**src/rtl/hazard_ctrl_pkg.sv**
```systemverilog
// Shared types and constants for the pipeline hazard controller: forwarding
// encodings, the shadow-scoreboard slot layout and the slot match helper.
package hazard_ctrl_pkg;

   localparam int DEF_REG_ADDR_W = 5;
   localparam int DEF_CNT_W      = 16;

   localparam logic [1:0] FWD_REGFILE = 2'd0;
   localparam logic [1:0] FWD_EX      = 2'd1;
   localparam logic [1:0] FWD_MEM     = 2'd2;
   localparam logic [1:0] FWD_WB      = 2'd3;

   localparam int SLOT_VALID_W = 1;
   localparam int SLOT_WR_W    = 1;
   localparam int SLOT_DST_W   = DEF_REG_ADDR_W;
   localparam int SLOT_LOAD_W  = 1;

   typedef struct packed {
      logic [SLOT_VALID_W-1:0] valid;
      logic [SLOT_WR_W-1:0]    wr;
      logic [SLOT_DST_W-1:0]   dst;
      logic [SLOT_LOAD_W-1:0]  is_load;
   } slot_t;

   localparam slot_t SLOT_EMPTY = '{valid: 1'b0, wr: 1'b0, dst: {SLOT_DST_W{1'b0}}, is_load: 1'b0};

   // r0 is hard-wired zero, so a write to it never creates a dependency
   function automatic logic slot_match(input slot_t s, input logic [SLOT_DST_W-1:0] src,
                                       input logic rd_en);
      return s.valid[0] && s.wr[0] && (s.dst == src) && (src != {SLOT_DST_W{1'b0}}) && rd_en;
   endfunction

endpackage

```
**src/rtl/hazard_ctrl_if.sv**
```systemverilog
// ID-stage side bundle of the hazard controller: decoded fields and flags in,
// stall/flush/forwarding controls and performance counters out.
interface hazard_ctrl_if
#(
   parameter int REG_ADDR_W = hazard_ctrl_pkg::DEF_REG_ADDR_W,
   parameter int CNT_W      = hazard_ctrl_pkg::DEF_CNT_W
);
   logic                  id_valid;
   logic [REG_ADDR_W-1:0] id_rs;
   logic [REG_ADDR_W-1:0] id_rt;
   logic                  id_rs_read_en;
   logic                  id_rt_read_en;
   logic                  id_reg_write;
   logic [REG_ADDR_W-1:0] id_wr_dst;
   logic                  id_mem_read_en;
   logic                  ex_branch_taken;
   logic                  mem_busy;
   logic                  stall_if;
   logic                  stall_id;
   logic                  bubble_ex;
   logic                  flush_if_id;
   logic [1:0]            fwd_rs_sel;
   logic [1:0]            fwd_rt_sel;
   logic [CNT_W-1:0]      stall_cnt;
   logic [CNT_W-1:0]      flush_cnt;

   modport master (
      output id_valid, id_rs, id_rt, id_rs_read_en, id_rt_read_en, id_reg_write,
             id_wr_dst, id_mem_read_en, ex_branch_taken, mem_busy,
      input  stall_if, stall_id, bubble_ex, flush_if_id, fwd_rs_sel, fwd_rt_sel,
             stall_cnt, flush_cnt
   );

   modport slave (
      input  id_valid, id_rs, id_rt, id_rs_read_en, id_rt_read_en, id_reg_write,
             id_wr_dst, id_mem_read_en, ex_branch_taken, mem_busy,
      output stall_if, stall_id, bubble_ex, flush_if_id, fwd_rs_sel, fwd_rt_sel,
             stall_cnt, flush_cnt
   );
endinterface

```
**src/rtl/hazard_sat_counter.sv**
```systemverilog
// Event counter that sticks at all-ones instead of wrapping.
module hazard_sat_counter
#(
   parameter int CNT_W = 16
)
(
   input  logic             clk,
   input  logic             rst,
   input  logic             inc_i,
   output logic [CNT_W-1:0] count_o
);
   localparam logic [CNT_W-1:0] CNT_MAX = {CNT_W{1'b1}};
   localparam logic [CNT_W-1:0] CNT_ONE = {{(CNT_W-1){1'b0}}, 1'b1};

   logic [CNT_W-1:0] count_q;
   logic [CNT_W-1:0] count_d;

   always_comb begin
      count_d = count_q;
      if (inc_i && (count_q != CNT_MAX)) begin
         count_d = count_q + CNT_ONE;
      end else begin
         count_d = count_q;
      end
   end

   always_ff @(posedge clk or negedge rst) begin
      if (!rst) begin
         count_q <= {CNT_W{1'b0}};
      end else begin
         count_q <= count_d;
      end
   end

   assign count_o = count_q;
endmodule

```
**src/rtl/hazard_ctrl.sv**
```systemverilog
// Interlock and forwarding scheduler beside ID: tracks EX/MEM/WB writers in a
// shadow scoreboard and drives stall, bubble, flush and bypass selects.
module hazard_ctrl
   import hazard_ctrl_pkg::*;
#(
   parameter int REG_ADDR_W = DEF_REG_ADDR_W,
   parameter int CNT_W      = DEF_CNT_W
)
(
   input  logic         clk,
   input  logic         rst,
   hazard_ctrl_if.slave bus
);
   slot_t ex_q, mem_q, wb_q;
   slot_t ex_d, mem_d, wb_d;

   logic ex_rs_hit_s, ex_rt_hit_s, load_use_s, issue_s;
   logic stall_if_s, stall_id_s, bubble_ex_s, flush_s;
   logic stall_inc_s, flush_inc_s;

   // A load still in EX cannot be bypassed; the stall covers it, so it selects the regfile
   function automatic logic [1:0] fwd_select(input logic [REG_ADDR_W-1:0] src, input logic rd_en,
                                             input slot_t ex, input slot_t mem, input slot_t wb);
      logic [1:0] sel;
      sel = FWD_REGFILE;
      if (slot_match(ex, src, rd_en)) begin
         sel = ex.is_load[0] ? FWD_REGFILE : FWD_EX;
      end else if (slot_match(mem, src, rd_en)) begin
         sel = FWD_MEM;
      end else if (slot_match(wb, src, rd_en)) begin
         sel = FWD_WB;
      end else begin
         sel = FWD_REGFILE;
      end
      return sel;
   endfunction

   assign ex_rs_hit_s = slot_match(ex_q, bus.id_rs, bus.id_rs_read_en);
   assign ex_rt_hit_s = slot_match(ex_q, bus.id_rt, bus.id_rt_read_en);
   assign load_use_s  = bus.id_valid && ex_q.is_load[0] && (ex_rs_hit_s || ex_rt_hit_s);
   assign issue_s     = rst && bus.id_valid && !load_use_s && !bus.ex_branch_taken && !bus.mem_busy;

   always_comb begin
      stall_if_s  = 1'b0;
      stall_id_s  = 1'b0;
      bubble_ex_s = 1'b0;
      flush_s     = 1'b0;
      stall_inc_s = 1'b0;
      flush_inc_s = 1'b0;
      if (!rst) begin
         stall_if_s = 1'b0;
      end else if (bus.mem_busy) begin
         stall_if_s = 1'b1;
         stall_id_s = 1'b1;
      end else if (bus.ex_branch_taken) begin
         flush_s     = 1'b1;
         bubble_ex_s = 1'b1;
         flush_inc_s = 1'b1;
      end else if (load_use_s) begin
         stall_if_s  = 1'b1;
         stall_id_s  = 1'b1;
         bubble_ex_s = 1'b1;
         stall_inc_s = 1'b1;
      end else begin
         stall_if_s = 1'b0;
      end
   end

   // Scoreboard shifts only while memory is ready; anything not issued enters EX as a bubble
   always_comb begin
      ex_d  = ex_q;
      mem_d = mem_q;
      wb_d  = wb_q;
      if (!bus.mem_busy) begin
         wb_d  = mem_q;
         mem_d = ex_q;
         if (issue_s) begin
            ex_d = '{valid: 1'b1, wr: bus.id_reg_write, dst: bus.id_wr_dst,
                     is_load: bus.id_mem_read_en};
         end else begin
            ex_d = SLOT_EMPTY;
         end
      end else begin
         ex_d = ex_q;
      end
   end

   always_ff @(posedge clk or negedge rst) begin
      if (!rst) begin
         ex_q  <= SLOT_EMPTY;
         mem_q <= SLOT_EMPTY;
         wb_q  <= SLOT_EMPTY;
      end else begin
         ex_q  <= ex_d;
         mem_q <= mem_d;
         wb_q  <= wb_d;
      end
   end

   assign bus.stall_if    = stall_if_s;
   assign bus.stall_id    = stall_id_s;
   assign bus.bubble_ex   = bubble_ex_s;
   assign bus.flush_if_id = flush_s;
   assign bus.fwd_rs_sel  = fwd_select(bus.id_rs, bus.id_rs_read_en, ex_q, mem_q, wb_q);
   assign bus.fwd_rt_sel  = fwd_select(bus.id_rt, bus.id_rt_read_en, ex_q, mem_q, wb_q);

   hazard_sat_counter #(.CNT_W(CNT_W)) u_stall_cnt (
      .clk     (clk),
      .rst     (rst),
      .inc_i   (stall_inc_s),
      .count_o (bus.stall_cnt)
   );

   hazard_sat_counter #(.CNT_W(CNT_W)) u_flush_cnt (
      .clk     (clk),
      .rst     (rst),
      .inc_i   (flush_inc_s),
      .count_o (bus.flush_cnt)
   );
endmodule

```
**src/flat_wrapper.sv**
```systemverilog
// flat-port wrapper written by rule: the top's interface ports become plain ports
module hazard_ctrl_flat import hazard_ctrl_pkg::*;
#(
   parameter int REG_ADDR_W = DEF_REG_ADDR_W,
   parameter int CNT_W      = DEF_CNT_W
)
  (clk, rst, bus_id_valid, bus_id_rs, bus_id_rt, bus_id_rs_read_en, bus_id_rt_read_en, bus_id_reg_write, bus_id_wr_dst, bus_id_mem_read_en, bus_ex_branch_taken, bus_mem_busy, bus_stall_if, bus_stall_id, bus_bubble_ex, bus_flush_if_id, bus_fwd_rs_sel, bus_fwd_rt_sel, bus_stall_cnt, bus_flush_cnt);
  hazard_ctrl_if #(.REG_ADDR_W(REG_ADDR_W), .CNT_W(CNT_W)) bus_i ();
  input  logic clk;
  input  logic rst;
  input wire logic [$bits(bus_i.id_valid)-1:0] bus_id_valid;
  input wire logic [$bits(bus_i.id_rs)-1:0] bus_id_rs;
  input wire logic [$bits(bus_i.id_rt)-1:0] bus_id_rt;
  input wire logic [$bits(bus_i.id_rs_read_en)-1:0] bus_id_rs_read_en;
  input wire logic [$bits(bus_i.id_rt_read_en)-1:0] bus_id_rt_read_en;
  input wire logic [$bits(bus_i.id_reg_write)-1:0] bus_id_reg_write;
  input wire logic [$bits(bus_i.id_wr_dst)-1:0] bus_id_wr_dst;
  input wire logic [$bits(bus_i.id_mem_read_en)-1:0] bus_id_mem_read_en;
  input wire logic [$bits(bus_i.ex_branch_taken)-1:0] bus_ex_branch_taken;
  input wire logic [$bits(bus_i.mem_busy)-1:0] bus_mem_busy;
  output wire logic [$bits(bus_i.stall_if)-1:0] bus_stall_if;
  output wire logic [$bits(bus_i.stall_id)-1:0] bus_stall_id;
  output wire logic [$bits(bus_i.bubble_ex)-1:0] bus_bubble_ex;
  output wire logic [$bits(bus_i.flush_if_id)-1:0] bus_flush_if_id;
  output wire logic [$bits(bus_i.fwd_rs_sel)-1:0] bus_fwd_rs_sel;
  output wire logic [$bits(bus_i.fwd_rt_sel)-1:0] bus_fwd_rt_sel;
  output wire logic [$bits(bus_i.stall_cnt)-1:0] bus_stall_cnt;
  output wire logic [$bits(bus_i.flush_cnt)-1:0] bus_flush_cnt;
  assign bus_i.id_valid = bus_id_valid;
  assign bus_i.id_rs = bus_id_rs;
  assign bus_i.id_rt = bus_id_rt;
  assign bus_i.id_rs_read_en = bus_id_rs_read_en;
  assign bus_i.id_rt_read_en = bus_id_rt_read_en;
  assign bus_i.id_reg_write = bus_id_reg_write;
  assign bus_i.id_wr_dst = bus_id_wr_dst;
  assign bus_i.id_mem_read_en = bus_id_mem_read_en;
  assign bus_i.ex_branch_taken = bus_ex_branch_taken;
  assign bus_i.mem_busy = bus_mem_busy;
  assign bus_stall_if = bus_i.stall_if;
  assign bus_stall_id = bus_i.stall_id;
  assign bus_bubble_ex = bus_i.bubble_ex;
  assign bus_flush_if_id = bus_i.flush_if_id;
  assign bus_fwd_rs_sel = bus_i.fwd_rs_sel;
  assign bus_fwd_rt_sel = bus_i.fwd_rt_sel;
  assign bus_stall_cnt = bus_i.stall_cnt;
  assign bus_flush_cnt = bus_i.flush_cnt;
  hazard_ctrl #(.REG_ADDR_W(REG_ADDR_W), .CNT_W(CNT_W)) u_core (.clk(clk), .rst(rst), .bus(bus_i));
endmodule
```
**config.mk**
```make
export PLATFORM = ihp-sg13g2
export DESIGN_NAME = hazard_ctrl_flat
export DESIGN_NICKNAME = d
export VERILOG_FILES = /design/src/rtl/hazard_ctrl_pkg.sv /design/src/rtl/hazard_ctrl_if.sv /design/src/rtl/hazard_sat_counter.sv /design/src/rtl/hazard_ctrl.sv /design/src/flat_wrapper.sv
export SDC_FILE = /design/constraint.sdc
export NUM_CORES = 1
export LEC_CHECK = 0
export BUFFER_PORTS_ARGS = -buffer_cell sg13g2_buf_2
export CAP_MARGIN = 15
export CORE_ASPECT_RATIO = 1.25
export CORE_MARGIN = 20
export CORE_UTILIZATION = 59
export DETAILED_ROUTE_END_ITERATION = 8
export HOLD_SLACK_MARGIN = 0.12
export PLACE_DENSITY = 0.94
export RECOVER_POWER = 100
export SLEW_MARGIN = 20
export SYNTH_ARGS = -nofsm -noshare
export SYNTH_HDL_FRONTEND = slang
export SYNTH_HIERARCHICAL = 1
export SYNTH_SLANG_ARGS = --single-unit
```
**constraint.sdc**
```tcl
create_clock -name clk -period 5 [get_ports clk]
set_input_delay 0.5 -clock clk [delete_from_list [all_inputs] [get_ports clk]]
set_output_delay 0.5 -clock clk [all_outputs]
set_load 0.1 [all_outputs]
```
## Word-level counts from Yosys, hierarchy flattened

Cells that the tools add are included.

- Bits in registers: 54
- Latch bits: 0
- Memory bits (writable): 0
- ROM bits: 0
- Input bits: 24
- Memories kept: 0

- Add/sub/neg operators: 2
- Multiply operators: 0
- Div/mod/pow operators: 0
- Magnitude comparators: 0
- Equality and inequality tests: 8
- Shift operators: 0
- Multiplexer cells: 20
- Bitwise logic cells: 0
- Reduce and logical (&&, ||, !) cells: 35

Operators by type and width:

| cell | count |
|---|---|
| adder 16 x 1 -> 16 bit (second input constant) | 2 |
| inequality test 16 bit (second input constant) | 2 |
| equality test 5 bit | 6 |
| logical AND 1 bit | 29 |
| two-way mux 1 bit | 13 |
| two-way mux 2 bit | 6 |
| nonzero test 5 bit | 2 |
| two-way mux 8 bit | 1 |
| logical NOT 1 bit | 3 |
| logical OR 1 bit | 1 |

## Longest topological paths before layout

Gate-level depths: netlist (run 1).

- Word-level depth: 11
- Depth in mapped cells: 10
- Gate-level depth less buffers: 8

## Cells and area by module

The synthesis (run 1) kept the hierarchy.

Modules (own cells, without submodules):

| module | instances | cells each | area an instance (um^2) | sequential area each (um^2) |
|---|---|---|---|---|
| hazard_sat_counter | 2 | 68 | 1320.8 | 783.8 |
| hazard_ctrl | 1 | 143 | 2482.0 | 1077.8 |

## Worst setup path after synthesis (run 1)

Ideal clock, no wire load.

- Path kind: input port to output port
- From: input bus_id_rt[0]
- To: output bus_stall_if
- Arrival: 2.239 ns
- Setup slack: 2.261 ns
- Cell stages on the path: 5
- Buffers on the path: 1
- Cells stage by stage: or2_1 a221oi_1 a22oi_1 o21ai_1 buf_1

- Word-level cells in the longest chain between the ends: 10

Ends and longest elaborated chain:

| item | line | source |
|---|---|---|
| from (decl) | flat_wrapper.sv:13 | `input wire logic [$bits(bus_i.id_rt)-1:0] bus_id_rt;` |
| equality test 5 bit | hazard_ctrl_pkg.sv:30 | `return s.valid[0] && s.wr[0] && (s.dst == src) && (src != {SLOT_DST_W{1'b0}}) && rd_en;` |
| logical AND 1 bit | hazard_ctrl_pkg.sv:30 |  |
| logical AND 1 bit * (2 in series) | hazard_ctrl_pkg.sv:30 |  |
| logical OR 1 bit * | hazard_ctrl.sv:40 | `assign load_use_s = bus.id_valid && ex_q.is_load[0] && (ex_rs_hit_s \|\| ex_rt_hit_s);` |
| logical AND 1 bit * | hazard_ctrl.sv:40 |  |
| two-way mux 1 bit * (4 in series) | - |  |
| to (decl) | flat_wrapper.sv:21 | `output wire logic [$bits(bus_i.stall_if)-1:0] bus_stall_if;` |

Every way passes the cells marked *; elsewhere a longest branch is shown, timed or not.

## Worst setup path after layout (run 1)

- From: input bus_id_rt[4]
- To: output bus_bubble_ex

- Word-level cells in the longest chain between the ends: 10

Ends and longest elaborated chain:

| item | line | source |
|---|---|---|
| equality test 5 bit | hazard_ctrl_pkg.sv:30 |  |
| logical AND 1 bit | hazard_ctrl_pkg.sv:30 |  |
| logical AND 1 bit * (2 in series) | hazard_ctrl_pkg.sv:30 |  |
| logical OR 1 bit * | hazard_ctrl.sv:40 |  |
| logical AND 1 bit * | hazard_ctrl.sv:40 |  |
| two-way mux 1 bit * | hazard_ctrl.sv:59 | `end else if (load_use_s) begin` |
| two-way mux 1 bit * | hazard_ctrl.sv:55 | `end else if (bus.ex_branch_taken) begin` |
| two-way mux 1 bit * | hazard_ctrl.sv:52 | `end else if (bus.mem_busy) begin` |
| two-way mux 1 bit * | hazard_ctrl.sv:50 | `if (!rst) begin` |
| to (decl) | flat_wrapper.sv:23 | `output wire logic [$bits(bus_i.bubble_ex)-1:0] bus_bubble_ex;` |

Marks and branches as above.

==> results of run 1 <==
==> worst paths after layout <==
kind | from | endpoint | slack, ns | cells after the start
setup / recovery | bus_id_rt[4] | bus_bubble_ex | 2.75 | 7
hold / removal | u_core/u_flush_cnt/count_o[6] | u_core/u_flush_cnt/count_o[6] | 0.30 | 2
hold reg to reg | u_core/u_flush_cnt/count_o[6] | u_core/u_flush_cnt/count_o[6] | 0.30 | 2
min in group asynchronous | rst | u_core/u_stall_cnt/count_o[4] | 0.70 | 2
setup reg to reg | u_core/ex_q[1] | u_core/u_stall_cnt/count_o[14] | 3.13 | 8
max in group asynchronous | rst | u_core/mem_q[7] | 3.50 | 5
==> worst register-to-register path, stage by stage (launching register included) <==
cell and delay [ns]:
dfrbpq_1 0.22, or2_1 0.12, a221oi_1 0.22, a22oi_1 0.19, nor3_1 0.22, and4_1 0.28, nand4_1 0.19, nor2_1 0.13
mux2_1 0.18
==> area by class of cell <==
class                   count  area share
repair buffers             76       0.102
multi-input cells         210       0.408
flip-flops and latches     54       0.458
inverters                   8     0.00754
clock inverters             2     0.00189
clock buffers               9      0.0226
==> sequential cells by signal, indices dropped and copies added, names as in the netlist <==
| name | count |
|---|---|
| u_core/mem_q | 7 |
| u_core/ex_q | 8 |
| u_core/u_stall_cnt/count_o | 16 |
| u_core/u_flush_cnt/count_o | 16 |
| u_core/wb_q | 7 |
==> where the power goes <==
| group | switching, uW | total, uW | internal, uW |
|---|---|---|---|
| combinational | 99.0 | 130 | 30.9 |
| sequential | 17.3 | 631 | 613 |
| clock | 88.5 | 156 | 67.6 |
==> routing by layer <==
layer	wire length (microns)	global-route usage
Metal5	0	0
Metal4	255	0
Metal3	3910	0.102
Metal2	5410	0.209
==> Yosys cell counts <==
master | instances | area (sq um)
and2_2 | 2 | 21.8
a221oi_1 | 2 | 29.0
nor2_2 | 1 | 10.9
nand3_1 | 5 | 45.4
nor2_1 | 20 | 145
a21oi_1 | 21 | 191
nand2_1 | 24 | 174
nand3b_1 | 4 | 50.8
buf_4 | 2 | 29.0
mux2_1 | 19 | 345
nand4_1 | 11 | 120
nor3_1 | 1 | 9.07
a21o_1 | 3 | 38.1
a22oi_1 | 5 | 54.2
and4_1 | 6 | 87.1
xnor2_1 | 4 | 58.1
and3_1 | 5 | 63.5
nor4_2 | 2 | 43.5
inv_1 | 8 | 43.5
o21ai_1 | 10 | 90.7
nor2b_1 | 4 | 36.3
xor2_1 | 30 | 435
nor4_1 | 6 | 65.3
nand2b_1 | 2 | 18.1
and4_2 | 4 | 65.3
dfrbpq_1 | 54 | 2650
and2_1 | 15 | 136
buf_1 | 5 | 36.3
or2_1 | 4 | 36.3
==> per-stage QoR <==
stage          hold WS, ns  utilization  instance area, sq um  total power [uW]  setup slack (ns)
6_report             0.301        0.708                  5780               917              2.75
5_1_grt              0.327        0.708                  5780               944              2.64
4_1_cts              0.301        0.719                  5870               925              2.90
3_5_place_dp         0.288        0.701                  5720               775              2.79
3_3_place_gp         0.286        0.701                  5720               771              2.86
2_1_floorplan        0.282            -                  5120               733              2.26
==> cells in the final DEF (no fill, tap or decap), types with 6 or more instances in the layout <==
cell type | synthesis | layout
mux2_1 | 19 | 19
o21ai_1 | 10 | 10
and4_1 | 6 | 9
dfrbpq_1 | 54 | 54
a21oi_1 | 21 | 21
and2_1 | 15 | 17
inv_1 | 8 | 10
buf_4 | 2 | 9
nand2_1 | 24 | 24
xor2_1 | 30 | 30
buf_1 | 5 | 56
nor4_1 | 6 | 6
nor2_1 | 20 | 21
nand4_1 | 11 | 11
buf_2 | 0 | 20
==> cell families (layout without fill, tap and decap cells) <==
logic type	count (synthesis)	in the layout
simple gates	116	116
flops	54	54
compound gates	41	41
xor+xnor	34	34
mux	19	19
buf+inv	15	95
==> summary.md, run 1 <==
| Metric | Value |
|---|---|
| Slew margin rel. | 0.826 |
| IO Pins | 64 |
| ANT cells | 0 |
| Required time worst endpoint | 4.50 ns |
| Startpoint types | primary input |
| Post-Syn Area per Cell | 18.4 sq um |
| Max-fanout violation count | 0 |
| Status | finished clean |
| Xor-xnor portion of the synthesized cell area | 0.0963 |
| Endpoint class of the critical path | output pin |
| Crit Path Category | primary input to output pin |
| Crit path max-delay family | compound AO/OA/AOI/OAI gates |
| Detailed Routing Iterations Pass 1 | 4 |
| Vias in the first global route | 2290 |
| Measured slew at the worst slew-check pin | 0.436 ns |
| DRT iter0 DRCs | 141 |
| Slowest CP cell | buf_1 |
| Simple-gate portion of the synthesized area | 0.220 |
| Die width | 123 microns |
| Setup violators final | 0 |
| Share of cells above drive strength 1 | 0.0891 |
| Worst Skew | 0.00658 ns |
| CTS Hold Bufs | 0 |
| Post-synth net total | 303 |
| PortBufs | 63 |
| Synth warnings | 6 |
| Die area | 0.0178 sq mm |
| Num CTS Buffers | 9 |
| # DRC | 0 |
| Multiplexer share of the synthesized area | 0.0673 |
| Leakage power | 0.178 uW |
| WL per Instance | 26.7 microns |
| Largest family of logic cells by synthesized area | simple AND/OR/NAND/NOR gates |
| Most used cell, CP | buf_1 |
| TAP cells | 0 |
| First-pass GRT wire length | 15000 microns |
| Area of the multi-input gates | 0.00236 sq mm |
| Mapped Area | 0.00512 sq mm |
| Initial Util | 0.628 |
| Die height | 144 microns |
| Setup bufs post-CTS | 0 |
| Crit path cell chain | buf_1, nor4_1, a221oi_1, a22oi_1, nor2_1, a21o_1, buf_1 |
| Final Hold Viols | 0 |
| Nets@finish | 383 |
| Worst hold path type | flip-flop to flip-flop |
| H-tree depth | 3 |
| Worst EP arrival | 1.75 ns |
| Worst-path fanout max | 4 |
| Fillers | 395 |
| Synth cell types | 29 |
| Grt ovf | 0 |
| Crit share post-route | 0.451 |
| Fmax | 0.444 GHz |
| Max_cap viols | 0 |
| RePlAce Congestion | 0.573 |
| Post_cts resized | 0 |
| Worst-Skew Late Latency | 0.24 ns |
| RSZ-0062 raised after global routing | no |
| WL final | 9580 microns |
| Syn Inst Count | 279 |
| Layout area overhead | 12.7% |
| Final Max Slew Viols | 0 |
| DR vias | 2285 |
| Clk buf depth | 2 |
| Cell total after placement | 348 |
| Clock sinks | 54 |
| Via/cell ratio | 6.36 |
| Period minus WS final | 2.25 ns |
| Slowest stage delay, CP | 0.34 ns |
| Clock transition at the registers of the reported paths | 0.05 ns |
| P per Cell Area | 159 mW/mm^2 |
| Layout Cells excl Fill | 359 |
| Root buf cell | buf_4 |
| Sum of buffers and inverters on the critical path | 2 |
| Setup TNS | 0 ns |
| Initial antenna violation count | 0 |
| Sequential share of the synthesized area | 0.516 |
| Pin count of the biggest net entering global routing | 9 |
| Gr usage total | 0.0743 |
| Post-route ant nets | 0 |
| FF/Latch Area | 0.00265 sq mm |
| Row cnt | 26 |
| Post-synthesis compound-gate area fraction | 0.0786 |
| Dpl hpwl | 7820 microns |
| #FFs+latches synth | 54 |
| CTS tree | done |
| CORE AREA | 0.00816 sq mm |
| Worst vdd ir | 0.00147 V |
Power figures use the tool's default switching activity.
==> inputs of run 2 (changes only) <==
--- a/config.mk
+++ b/config.mk
@@ -9,10 +9,10 @@
 export CAP_MARGIN = 15
 export CORE_ASPECT_RATIO = 1.25
 export CORE_MARGIN = 20
-export CORE_UTILIZATION = 59
+export CORE_UTILIZATION = 50
 export DETAILED_ROUTE_END_ITERATION = 8
 export HOLD_SLACK_MARGIN = 0.12
-export PLACE_DENSITY = 0.94
+export PLACE_DENSITY = 0.85
 export RECOVER_POWER = 100
 export SLEW_MARGIN = 20
 export SYNTH_ARGS = -nofsm -noshare
==> constraint.sdc (replaced) <==
create_clock -name clk -period 1.8 [get_ports clk]
set_input_delay 0.18 -clock clk [delete_from_list [all_inputs] [get_ports clk]]
set_output_delay 0.18 -clock clk [all_outputs]
set_load 0.1 [all_outputs]
==> run 2 against run 1 <==
Hold slack worse by 0.049 ns. Routed wire length rose by 3.5%. Clock power grew to 3.0 times the previous value. Cell area is 3.9% higher. Combinational power increased to 2.9 times the previous value. Die area up 12%. Cell count is 4.2% higher. Sequential power grew to 2.8 times the previous value. Largest power group unchanged. Highest routed layer unchanged.
==> summary.md, run 2 (synthesis gave the netlist of run 1 again) <==
| Metric | Value |
|---|---|
| Status | finished clean |
| R2R depth | 8 |
| Clk buf depth | 2 |
| Crit path max-delay family | simple AND/OR/NAND/NOR gates |
| RSZ-0062 raised after global routing | yes |
| RR Startpoint | u_core/ex_q[6] |
| Final Max Slew Viols | 0 |
| Leading cell types in the layout, fill and taps excluded | buf_1 (51), dfrbpq_1 (51), buf_2 (31) |
| Fmax | 0.584 GHz |
| CORE AREA | 0.00989 sq mm |
| ANT cells | 0 |
| Crit path cell chain | nand3_1, nor4_2, a22oi_1, nor3_1, and4_2, nand4_1, nor2_1, mux2_1 |
| DR vias | 2321 |
| Setup WS post-layout | 0.0881 ns |
| Slowest stage delay, CP | 0.27 ns |
| Crit path depth | 8 |
| IO Pins | 64 |
| Root buf cell | buf_4 |
| Switching pwr | 585 uW |
| Worst vdd ir | 0.00577 V |
| WL final | 9910 microns |
| Row cnt | 29 |
| Worst Skew | 0.00840 ns |
| CTS tree | done |
| Metal4 routed WL | 270 microns |
| Nets@finish | 394 |
| TAP cells | 0 |
| Worst setup path start | u_core/ex_q[6] |
| Num CTS Buffers | 9 |
| Max-fanout violation count | 0 |
| Die area | 0.0200 sq mm |
| H-tree depth | 3 |
| Sequential share of power | 0.674 |
| Wl on Metal2 | 5680 microns |
| DRT iter0 DRCs | 69 |
| Worst EP arrival | 1.84 ns |
| Internal power | 2010 uW |
| Final Instance Area | 0.00600 sq mm |
| # DRC | 0 |
| Worst-Skew Late Latency | 0.24 ns |
| Setup TNS | 0 ns |
| Startpoint types | flip-flop |
| Setup violators final | 0 |
| Measured slew at the worst slew-check pin | 0.432 ns |
| Max_cap viols | 0 |
| Combinational share of power | 0.145 |
| Fillers | 533 |
| Layout Cells excl Fill | 374 |
| Via/cell ratio | 6.21 |
| DR WL Metal3 | 3960 microns |
| Crit path capture | u_core/u_stall_cnt/count_o[14] |
| Dpl hpwl | 7900 microns |
| Crit Path Category | flip-flop to flip-flop |
| Die width | 131 microns |
| Clock transition at the registers of the reported paths | 0.05 ns |
| Gr usage total | 0.0695 |
| Sw frac | 0.225 |
| Pin count of the biggest net entering global routing | 9 |
| Worst hold path type | primary input to flip-flop |
| PortBufs | 63 |
| Final Hold Viols | 0 |
| Slew margin rel. | 0.828 |
| FF-to-FF setup slack | 0.09 ns |
| Die height | 153 microns |
| RePlAce Congestion | 0.569 |
| Initial antenna violation count | 0 |
| Sum of buffers and inverters on the critical path | 0 |
| Clock network power share | 0.181 |
| Crit share post-route | 0.951 |
| P per Cell Area | 433 mW/mm^2 |
| Slowest CP cell | and4_2 |
| Grt ovf | 0 |
| Initial Util | 0.518 |
| Required time worst endpoint | 1.93 ns |
| Clock sinks | 54 |
| Placed instance area | 0.00575 sq mm |
| First-pass GRT wire length | 15400 microns |
| Detailed Routing Iterations Pass 1 | 4 |
| R2R Path End | u_core/u_stall_cnt/count_o[14] |
| Share of cells above drive strength 1 | 0.144 |
| Post-route ant nets | 0 |
| Period minus WS final | 1.71 ns |
| Endpoint class of the critical path | flip-flop |
| Dpl ws | 0.0237 ns |
| Leakage power | 0.270 uW |
| Cell total after placement | 351 |
| Worst-path fanout max | 6 |
| WL per Instance | 26.5 microns |
| Vias in the first global route | 2358 |
| Layout area overhead | 17.1% |
## run 2: cell count changes in the layout (fill, tap and decap cells not counted)
cell           previous run  this run
and2_2                    0         2
and2_1                   17        15
buf_4                     9        11
nor2_2                    0         1
dlygate4sd3_1             0         7
dfrbpq_1                 54        51
and4_2                    1         4
dfrbpq_2                  0         3
buf_2                    20        31
nor2_1                   21        20
and4_1                    9         6
buf_1                    56        51
## run 2: area by class of cell
cell class,instances,area [sq um],share of cell area
sequential,54,2650,0.442
multi-input combinational,210,2370,0.395
timing repair buffer,87,766,0.128
clock buffer,13,160,0.0266
inverter,8,43.5,0.00726
clock inverter,2,10.9,0.00181
## run 2: worst min-delay path by stage
stage,from,endpoint,slack [ns],depth (start not counted)
floorplan,rst,u_core/ex_q[0],0.28,0
global placement,u_core/u_flush_cnt/count_o[6],u_core/u_flush_cnt/count_o[6],0.28,2
detailed placement,u_core/u_stall_cnt/count_o[9],u_core/u_stall_cnt/count_o[9],0.30,1
CTS,bus_ex_branch_taken,u_core/ex_q[7],0.25,5
global route,bus_ex_branch_taken,u_core/u_flush_cnt/count_o[0],0.26,4
finish,bus_ex_branch_taken,u_core/u_flush_cnt/count_o[0],0.25,4
## run 2: stage by stage
step                      total power, uW   util  hold slack [ns]
after floorplan                      2040      -            0.277
after global placement               2140  0.581            0.284
after detailed placement             2160  0.581            0.296
after CTS                            2620  0.610            0.253
after global routing                 2680  0.607            0.263
final                                2600  0.607            0.252
## run 2: worst register-to-register path, stage delays in order, from the launching register on
cell      delay [ns]
dfrbpq_1        0.22
nand3_1         0.13
nor4_2          0.21
a22oi_1         0.14
nor3_1          0.18
and4_2          0.27
nand4_1         0.15
nor2_1          0.13
mux2_1          0.18
## run 2: routing by layer
layer | vias up | track usage | share of wire
Metal2 | 1060 | 0.197 | 0.57
Metal4 | 0 | 0.00261 | 0.027
Metal1 | 1216 | - | -
Metal5 | - | 0 | 0
Metal3 | 45 | 0.0929 | 0.40
## run 2: power by group through the flow
stage                     Sequential [uW]  Combinational (uW)  Clock (uW)
final                                1750                 376         470
after global placement               1770                 372           0
after floorplan                      1940                 103           0
after global routing                 1760                 400         519
after CTS                            1750                 390         481
after detailed placement             1780                 380           0
## run 2: what timing repair did
item	in CTS	in global routing
endpoints found under the setup margin	0	5
setup buffers	0	1
hold endpoints to repair	7	0
hold buffers	7	0
resized for setup	0	2
==> inputs of run 3 (changes only) <==
--- a/config.mk
+++ b/config.mk
@@ -12,7 +12,7 @@
 export CORE_UTILIZATION = 50
 export DETAILED_ROUTE_END_ITERATION = 8
 export HOLD_SLACK_MARGIN = 0.12
-export PLACE_DENSITY = 0.85
+export PLACE_DENSITY = 0.76
 export RECOVER_POWER = 100
 export SLEW_MARGIN = 20
 export SYNTH_ARGS = -nofsm -noshare
==> run 3 against run 2 <==
Total power fell by 0.75%. Non-clock buffer count did not move. Hold slack got worse by 0.12 ns. Sequential power barely moved. Core utilization fell by 0.39 points. Maximum frequency fell by 0.21%. Critical path depth did not move. First-iteration DRC count rose by 25%.
==> summary.md, run 3 (synthesis gave the netlist of run 1 again) <==
| Metric | Value |
|---|---|
| Layout Cells excl Fill | 373 |
| Vias in the first global route | 2377 |
| Setup WS post-layout | 0.0846 ns |
| Worst vdd ir | 0.00654 V |
| Slew margin rel. | 0.829 |
| Share of cells above drive strength 1 | 0.123 |
| Crit Path Category | flip-flop to flip-flop |
| Leading cell types in the layout, fill and taps excluded | buf_1 (56), dfrbpq_1 (51), xor2_1 (30) |
| FF-to-FF setup slack | 0.08 ns |
| # DRC | 0 |
| Period minus WS final | 1.72 ns |
| Crit share post-route | 0.953 |
| ANT cells | 0 |
| Nets@finish | 394 |
| Final Max Slew Viols | 0 |
| DRT iter0 DRCs | 86 |
| Worst-Skew Late Latency | 0.23 ns |
| Detailed Routing Iterations Pass 1 | 4 |
| Status | finished clean |
| Dpl ws | 0.00380 ns |
| TAP cells | 0 |
| Max-fanout violation count | 0 |
| Worst Skew | 0.00547 ns |
| Num CTS Buffers | 9 |
| Root buf cell | buf_4 |
| Final Instance Area | 0.00596 sq mm |
| Worst hold path type | primary input to flip-flop |
| Die width | 131 microns |
| Startpoint types | flip-flop |
| WL final | 9870 microns |
| Total Power | 2580 uW |
| Cell total after placement | 351 |
| RR Startpoint | u_core/ex_q[1] |
| Endpoint class of the critical path | flip-flop |
| Fmax | 0.583 GHz |
| PortBufs | 63 |
| CTS tree | done |
| Setup violators final | 0 |
| P per Cell Area | 432 mW/mm^2 |
| Gr usage total | 0.0684 |
| R2R depth | 8 |
| Leakage power | 0.271 uW |
| IO Pins | 64 |
| Worst-path fanout max | 6 |
| Initial antenna violation count | 0 |
| Worst setup path start | u_core/ex_q[1] |
| Clock sinks | 54 |
| Die area | 0.0200 sq mm |
| Grt ovf | 0 |
| Final Hold Viols | 0 |
| Clock transition at the registers of the reported paths | 0.05 ns |
| RePlAce Congestion | 0.559 |
| Clk buf depth | 2 |
| Die height | 153 microns |
| Post-route ant nets | 0 |
| CORE AREA | 0.00989 sq mm |
| Commonest non-fill, non-tap cell in the layout | buf_1 |
| Measured slew at the worst slew-check pin | 0.430 ns |
| Pin count of the biggest net entering global routing | 9 |
| Crit path capture | u_core/u_stall_cnt/count_o[13] |
| WHS | 0.129 ns |
| Dpl hpwl | 7920 microns |
| Required time worst endpoint | 1.91 ns |
| Initial Util | 0.518 |
| DR vias | 2367 |
| Worst EP arrival | 1.83 ns |
| Layout area overhead | 16.4% |
| WL per Instance | 26.5 microns |
| Placed instance area | 0.00575 sq mm |
| Row cnt | 29 |
| R2R Path End | u_core/u_stall_cnt/count_o[13] |
| H-tree depth | 3 |
| First-pass GRT wire length | 15200 microns |
| Via/cell ratio | 6.35 |
| Max_cap viols | 0 |
==> run 3: where the power goes <==
part / internal, uW / switching [uW]
registers: 1700 / 47.6
logic: 93.9 / 275
clock network: 206 / 251
==> run 3: per-stage QoR <==
| stage | util | TNS, ns |
|---|---|---|
| floorplan | - | -0.135 |
| global placement | 0.581 | 0 |
| detailed placement | 0.581 | 0 |
| CTS | 0.608 | 0 |
| global route | 0.603 | -0.0168 |
| finish | 0.603 | 0 |
==> run 3: cell type report <==
cell class | count | area (sq um)
clock inverters | 2 | 10.9
repair buffers | 87 | 737
fillers | 536 | 3930
inverters | 8 | 43.5
clock buffers | 12 | 152
flip-flops and latches | 54 | 2650
multi-input cells | 210 | 2370
==> run 3: what timing repair did <==
action,CTS,global route
endpoints found under the setup margin,0,12
hold buffers,6,0
endpoints found under the hold margin,6,0
setup buffers,0,2
resized for setup,0,1
==> run 3: worst min-delay path by stage <==
stage                                              from                       endpoint  cells after the start
after floorplan                                     rst                 u_core/ex_q[0]                      0
after global placement    u_core/u_stall_cnt/count_o[6]  u_core/u_stall_cnt/count_o[6]                      2
after detailed placement  u_core/u_flush_cnt/count_o[6]  u_core/u_flush_cnt/count_o[6]                      2
after CTS                              bus_id_wr_dst[1]                 u_core/ex_q[2]                      3
after global routing                   bus_id_wr_dst[1]                 u_core/ex_q[2]                      3
final                                  bus_id_wr_dst[1]                 u_core/ex_q[2]                      3
==> run 3: metal layers <==
metal,vias to the layer above,GRT usage,routed length [microns]
Metal5,-,0,0
Metal4,0,0,332
Metal3,67,0.0928,3950
Metal2,1085,0.195,5590
Metal1,1215,-,-
==> run 3: critical path, stage by stage (launching register included) <==
cell and delay (ns):
dfrbpq_2 0.22, or2_1 0.11, a221oi_1 0.20, a22oi_1 0.16, nor3_2 0.14, and4_2 0.25, and2_2 0.15, nand4_1 0.17
mux2_1 0.18
